`src/rtl/act_requant_packer_if.sv`:
```
// ---------------------------------------------------------------------------
// act_requant_packer_if : beat input / vector output handshake bundle
// Rev 1.0
// ---------------------------------------------------------------------------
`default_nettype none

interface act_requant_packer_if #(
  parameter int BUS_NUM = 8,
  parameter int LANES   = 2,
  parameter int IN_W    = 24
);
  logic                    in_valid;
  logic                    in_ready;
  logic [LANES*IN_W-1:0]   in_data;
  logic                    in_last;
  logic                    out_valid;
  logic                    out_ready;
  logic [BUS_NUM*8-1:0]    out_vec;

  modport master (
    output in_valid, in_data, in_last, out_ready,
    input  in_ready, out_valid, out_vec
  );

  modport slave (
    input  in_valid, in_data, in_last, out_ready,
    output in_ready, out_valid, out_vec
  );
endinterface

`default_nettype wire

```
`src/rtl/act_requant_packer.sv`:
```
// ---------------------------------------------------------------------------
// act_requant_packer : requantize accumulator lanes to int8 and pack vectors
// Optional saturation counter: REQUANT_SAT_CNT_EN. Rev 1.0
// ---------------------------------------------------------------------------
`default_nettype none

module act_requant_packer #(
  parameter int BUS_NUM = 8,
  parameter int LANES   = 2,
  parameter int IN_W    = 24
) (
  input  logic                 clk,
  input  logic                 rst_n,
  act_requant_packer_if.slave  bus,
  input  logic [7:0]           cfg_scale,
  input  logic [4:0]           cfg_shift
`ifdef REQUANT_SAT_CNT_EN
  ,
  output logic [15:0]          sat_cnt
`endif
);

  localparam int BEATS = BUS_NUM / LANES;
  localparam int CNT_W = (BEATS > 1) ? $clog2(BEATS) : 1;
  localparam int PW    = IN_W + 10;
  localparam logic signed [PW-1:0] C_MAX = PW'(127);
  localparam logic signed [PW-1:0] C_MIN = ~PW'(127);

  logic [CNT_W-1:0]       beat_cnt_q, beat_cnt_d;
  logic [BUS_NUM*8-1:0]   pack_buf_q, pack_buf_d;
  logic [BUS_NUM*8-1:0]   out_vec_q, out_vec_d;
  logic                   out_valid_q, out_valid_d;
  logic [BUS_NUM*8-1:0]   merged;
  logic [LANES*8-1:0]     beat_res;
  logic                   completing;
  logic                   in_ready_w;
  logic                   accept;
`ifdef REQUANT_SAT_CNT_EN
  logic [LANES-1:0]       lane_sat;
`endif

  for (genvar k = 0; k < LANES; k++) begin : g_lane
    logic signed [IN_W-1:0] lane;
    logic signed [PW-1:0]   prod;
    logic signed [PW-1:0]   bias;
    logic signed [PW-1:0]   rnd;

    assign lane = bus.in_data[k*IN_W +: IN_W];
    assign prod = PW'(lane) * PW'($signed({1'b0, cfg_scale}));
    // Half-LSB bias before the arithmetic shift rounds half toward +inf.
    assign bias = (cfg_shift == 5'd0) ? '0 : (PW'(1) << (cfg_shift - 5'd1));
    assign rnd  = (prod + bias) >>> cfg_shift;

    assign beat_res[k*8 +: 8] = (rnd > C_MAX) ? 8'h7F :
                                (rnd < C_MIN) ? 8'h80 : rnd[7:0];
`ifdef REQUANT_SAT_CNT_EN
    assign lane_sat[k] = (rnd > C_MAX) || (rnd < C_MIN);
`endif
  end

  assign completing    = (beat_cnt_q == CNT_W'(BEATS - 1)) || bus.in_last;
  assign in_ready_w    = !(completing && out_valid_q && !bus.out_ready);
  assign accept        = bus.in_valid && in_ready_w;
  assign bus.in_ready  = in_ready_w;
  assign bus.out_valid = out_valid_q;
  assign bus.out_vec   = out_vec_q;

  // pack_buf is zero above the current slot, so lanes past a partial vector stay 0.
  always_comb begin
    merged = pack_buf_q;
    for (int b = 0; b < BEATS; b++) begin
      if (beat_cnt_q == CNT_W'(b)) begin
        merged[b*LANES*8 +: LANES*8] = beat_res;
      end
    end
  end

  always_comb begin
    beat_cnt_d  = beat_cnt_q;
    pack_buf_d  = pack_buf_q;
    out_vec_d   = out_vec_q;
    out_valid_d = out_valid_q;
    if (out_valid_q && bus.out_ready) begin
      out_valid_d = 1'b0;
    end
    if (accept) begin
      if (completing) begin
        out_vec_d   = merged;
        out_valid_d = 1'b1;
        beat_cnt_d  = '0;
        pack_buf_d  = '0;
      end else begin
        pack_buf_d  = merged;
        beat_cnt_d  = beat_cnt_q + CNT_W'(1);
      end
    end
  end

  always_ff @(posedge clk or negedge rst_n) begin
    if (!rst_n) begin
      beat_cnt_q  <= '0;
      pack_buf_q  <= '0;
      out_vec_q   <= '0;
      out_valid_q <= 1'b0;
    end else begin
      beat_cnt_q  <= beat_cnt_d;
      pack_buf_q  <= pack_buf_d;
      out_vec_q   <= out_vec_d;
      out_valid_q <= out_valid_d;
    end
  end

`ifdef REQUANT_SAT_CNT_EN
  logic [15:0] sat_cnt_q, sat_cnt_d;
  logic [16:0] sat_sum;

  always_comb begin
    sat_sum = {1'b0, sat_cnt_q};
    if (accept) begin
      for (int k = 0; k < LANES; k++) begin
        sat_sum = sat_sum + 17'(lane_sat[k]);
      end
    end
    sat_cnt_d = sat_sum[16] ? 16'hFFFF : sat_sum[15:0];
  end

  always_ff @(posedge clk or negedge rst_n) begin
    if (!rst_n) begin
      sat_cnt_q <= '0;
    end else begin
      sat_cnt_q <= sat_cnt_d;
    end
  end

  assign sat_cnt = sat_cnt_q;
`endif

endmodule

`default_nettype wire
```
`src/flat_wrapper.sv`:
```
// flat-port wrapper written by rule: the top's interface ports become plain ports
module act_requant_packer_flat 
#(
  parameter int BUS_NUM = 8,
  parameter int LANES   = 2,
  parameter int IN_W    = 24
)
  (clk, rst_n, cfg_scale, cfg_shift, bus_in_valid, bus_in_data, bus_in_last, bus_out_ready, bus_in_ready, bus_out_valid, bus_out_vec);
  act_requant_packer_if #(.BUS_NUM(BUS_NUM), .LANES(LANES), .IN_W(IN_W)) bus_i ();
  input  logic clk;
  input  logic rst_n;
  input  logic [7:0] cfg_scale;
  input  logic [4:0] cfg_shift;
  input wire logic [$bits(bus_i.in_valid)-1:0] bus_in_valid;
  input wire logic [$bits(bus_i.in_data)-1:0] bus_in_data;
  input wire logic [$bits(bus_i.in_last)-1:0] bus_in_last;
  input wire logic [$bits(bus_i.out_ready)-1:0] bus_out_ready;
  output wire logic [$bits(bus_i.in_ready)-1:0] bus_in_ready;
  output wire logic [$bits(bus_i.out_valid)-1:0] bus_out_valid;
  output wire logic [$bits(bus_i.out_vec)-1:0] bus_out_vec;
  assign bus_i.in_valid = bus_in_valid;
  assign bus_i.in_data = bus_in_data;
  assign bus_i.in_last = bus_in_last;
  assign bus_i.out_ready = bus_out_ready;
  assign bus_in_ready = bus_i.in_ready;
  assign bus_out_valid = bus_i.out_valid;
  assign bus_out_vec = bus_i.out_vec;
  act_requant_packer #(.BUS_NUM(BUS_NUM), .LANES(LANES), .IN_W(IN_W)) u_core (.clk(clk), .rst_n(rst_n), .bus(bus_i), .cfg_scale(cfg_scale), .cfg_shift(cfg_shift));
endmodule
```
`config.mk`:
```
export PLATFORM = asap7
export DESIGN_NAME = act_requant_packer_flat
export DESIGN_NICKNAME = d
export VERILOG_FILES = /design/src/rtl/act_requant_packer_if.sv /design/src/rtl/act_requant_packer.sv /design/src/flat_wrapper.sv
export SDC_FILE = /design/constraint.sdc
export NUM_CORES = 2
export LEC_CHECK = 0
export ABC_AREA = 1
export BUFFER_PORTS_ARGS = -buffer_cell BUFx2_ASAP7_75t_R
export CORE_MARGIN = 2
export CORE_UTILIZATION = 35
export CORNER = BC
export DETAILED_ROUTE_END_ITERATION = 10
export REMOVE_ABC_BUFFERS = 1
export SYNTH_ARGS = -nofsm -noshare
export SYNTH_HDL_FRONTEND = slang
export SYNTH_SLANG_ARGS = --single-unit
```
`constraint.sdc`:
```
# times in ps, capacitances in fF
create_clock -name clk -period 2950 [get_ports clk]
set_input_delay 590 -clock clk [delete_from_list [all_inputs] [get_ports clk]]
set_output_delay 590 -clock clk [all_outputs]
set_load 0.5 [all_outputs]
```
==> results.py <==
metrics = {
    "run_status": {
        "status": "finished, violations left",
        "violations": "slew limit",
    },
    "clock_tree": {
        "cts_buffer_depth": 2,
        "path_clk_slew_ps": 9,
        "clockRootBuffer": "BUFx8",
        "cts.sinks": 131,
        "cts_made_buffers": 17,
        "cts_tree": "built",
        "cts_setup_buffers": 0,
        "worstSkewPairLatency_ps": 61,
        "ctsResizeCount": 0,
        "cts_max_level": 4,
        "cts_hold_buf": 0,
    },
    "synth": {
        "synth_compound_area_share_pct": 29.0,
        "ys_warn_count": 1,
        "synthTopCellsByCount": "INVx1 (882), NOR2x1 (512), AND2x2 (502)",
        "synth_seq_cells": 131,
        "synth-simple-area-share_pct": 31.3,
        "yosys.area.top_type": "AOI21x1",
        "synthAdderAreaFrac_pct": 11.8,
        "synthCells": 4707,
        "synth_cell_types": 47,
        "synthesis.area_um2": 497,
        "yosys-top-cells-area": "AOI21x1 (12%), FAx1 (12%), DFFASRHQNx1 (10%)",
        "async_reset_ff_share_pct": 100,
        "seq_area_frac_synth_pct": 10.0,
        "synth_comb_area_leader": "simple AND/OR/NAND/NOR gates",
        "synth.top_cell.area_share_pct": 11.8,
        "ys.flop_type": "DFFASRHQNx1",
        "yosysMostFrequentCell": "INVx1",
        "synth-xor-area-share_pct": 6.72,
        "post_synth.cell_area_avg_um2": 0.106,
    },
    "placement": {
        "dp.final_hpwl_mm": 9.12,
        "io_buffers": 131,
        "place_area_um2": 508,
        "gp_congestion": 0.568,
    },
    "route": {
        "ant_nets": 0,
        "wl_per_cell_um": 2.10,
        "drc": 0,
        "routed_via_density": 7.01,
        "drt_first_pass_iters": 4,
        "wl_mm": 10.8,
        "first_iter_violations": 723,
        "num_vias": 36200,
    },
    "global_route": {
        "grt_max_degree": 92,
        "grt_pass1_vias": 33000,
        "grt_pass1_wl_mm": 17.4,
        "grt-ovfl-total": 0,
        "track_usage_pct": 7.46,
    },
    "timing": {
        "slew_violations": 7,
        "fmax_ghz": 0.662,
        "period_needed_ps": 1511,
        "tns_ps": 0,
        "period_share_pct": 51.2,
        "tightest_slew_ps": 325,
        "grt_setup_unrepaired": "no",
        "hold_viol_final": 0,
        "final-setup-viol-count": 0,
        "slew_headroom_pct": -1.48,
        "hold_ws_ps": 39.6,
        "clock_skew_ps": 6.42,
    },
    "critical_path": {
        "crit_fanout": 53,
        "crit_path_top_delay_cell": "FAx1",
        "r2r_cells": 10,
        "crit_path_end_kind": "register",
        "cp_common_cell": "OAI21x1",
        "critPathKind": "in2reg",
        "rr_endpoint": "u_core.bus.out_vec[55]",
        "required_ps": 2986,
        "arrival_ps": 1547,
        "rrSetupSlack_ps": 2464,
        "start_kind": "input pin",
        "cp-startpoint": "cfg_scale[0]",
        "cpPeakStageDelay_ps": 65,
        "r2r_start": "u_core.beat_cnt_q[0]",
        "critPathCapture": "u_core.pack_buf_q[13]",
    },
    "floorplanning": {
        "pin_count": 132,
        "core_mm2": 0.00140,
        "die_x_um": 41.7,
        "start_util_pct": 35.5,
        "rows": 138,
        "die-area_mm2": 0.00174,
        "die_h_um": 41.7,
    },
    "final_layout": {
        "antennaDiodeCount": 0,
        "drive_gt1_share_pct": 20.7,
        "syn_to_final_growth_pct": 3.64,
        "fin_area_um2": 515,
        "fin_nets": 5146,
    },
    "hold_path": {
        "min_path_type": "reg2reg",
        "hold_depth": 1,
    },
    "job": {
        "drv_cap": 0,
    },
}
[worst min path at each step]
stage | from | endpoint | slack [ps]
6_report | u_core.bus.out_vec[55] | u_core.bus.out_vec[55] | 40
5_1_grt | u_core.pack_buf_q[51] | u_core.pack_buf_q[51] | 41
4_1_cts | u_core.bus.out_vec[55] | u_core.bus.out_vec[55] | 40
3_5_place_dp | u_core.bus.out_vec[55] | u_core.bus.out_vec[55] | 40
3_3_place_gp | u_core.bus.out_vec[55] | u_core.bus.out_vec[55] | 39
2_1_floorplan | u_core.bus.out_vec[56] | u_core.bus.out_vec[56] | 37
[stage by stage]
stage	setup WS, ps	util (%)	cells
floorplan	1504	-	4632
global placement	1415	36.2	5125
detailed placement	1393	36.2	5125
CTS	1448	36.8	5157
global route	1400	36.8	5157
finish	1439	36.8	5157
[cell usage in the layout (no fill, tap or decap), types with 5 or more instances in the layout]
cell / n
INVx1: 876
NOR2x1: 512
AND2x2: 502
AOI21x1: 501
NAND2x1: 423
OAI21x1: 420
AO21x1: 302
FAx1: 282
XOR2x2: 159
BUFx2: 134
DFFASRHQNx1: 131
TIEHIx1: 131
NAND3x1: 77
AND3x1: 52
XNOR2x2: 47
OA21x2: 43
NOR3x1: 29
OR2x2: 18
BUFx16f: 16
BUFx3: 16
AND5x1: 15
INVx2: 14
AO32x1: 11
AND4x1: 11
OR3x1: 10
AO22x1: 9
NAND2x2: 9
MAJx2: 7
BUFx8: 6
NOR2x2: 5
AO221x1: 5
OA211x2: 5
[state kept, by name (all words and copies together) (netlist names)]
register / count
u_core.bus.out_vec: 64
u_core.beat_cnt_q: 2
u_core.pack_buf_q: 64
u_core.bus.out_valid: 1
[worst max-delay path, delay by kind of cell]
kind	cells	cell delay, ps
simple gates	13	241
buf+inv	6	145
xor+xnor	1	26
compound gates	17	357
fa+ha+maj	4	146
[final cells by class]
| type | instances | area (µm²) |
|---|---|---|
| clock inverters | 2 | 0.160 |
| tie cells | 131 | 5.73 |
| inverters | 894 | 39.4 |
| clock buffers | 30 | 6.93 |
| multi-input cells | 3476 | 391 |
| well taps | 346 | 10.1 |
| repair buffers | 147 | 11.2 |
| fillers | 7097 | 886 |
| flip-flops and latches | 131 | 49.7 |
[logic make-up (layout without fill, tap and decap cells)]
| family | Yosys count | in the layout |
|---|---|---|
| simple gates | 1672 | 1672 |
| compound gates | 1307 | 1307 |
| buf+inv | 1099 | 1073 |
| fa+ha+maj | 289 | 289 |
| xor+xnor | 208 | 208 |
| flops | 131 | 131 |
| other cells | 1 | 131 |
[per-layer routing]
| metal | part of all wire (%) | global-route usage, % | vias to the layer above | routed length (µm) |
|---|---|---|---|---|
| M7 | 0 | 0 | - | 0 |
| M6 | 0 | 0 | 0 | 0 |
| M5 | 2.0 | 1.01 | 2 | 215 |
| M4 | 6.7 | 0.906 | 87 | 725 |
| M3 | 48 | 14.7 | 1474 | 5200 |
| M2 | 43 | 19.5 | 20400 | 4700 |
| M1 | - | - | 14200 | - |
Power is not shown: default switching activity piles up to over one toggle a cycle in this logic, so the estimate is an artifact.
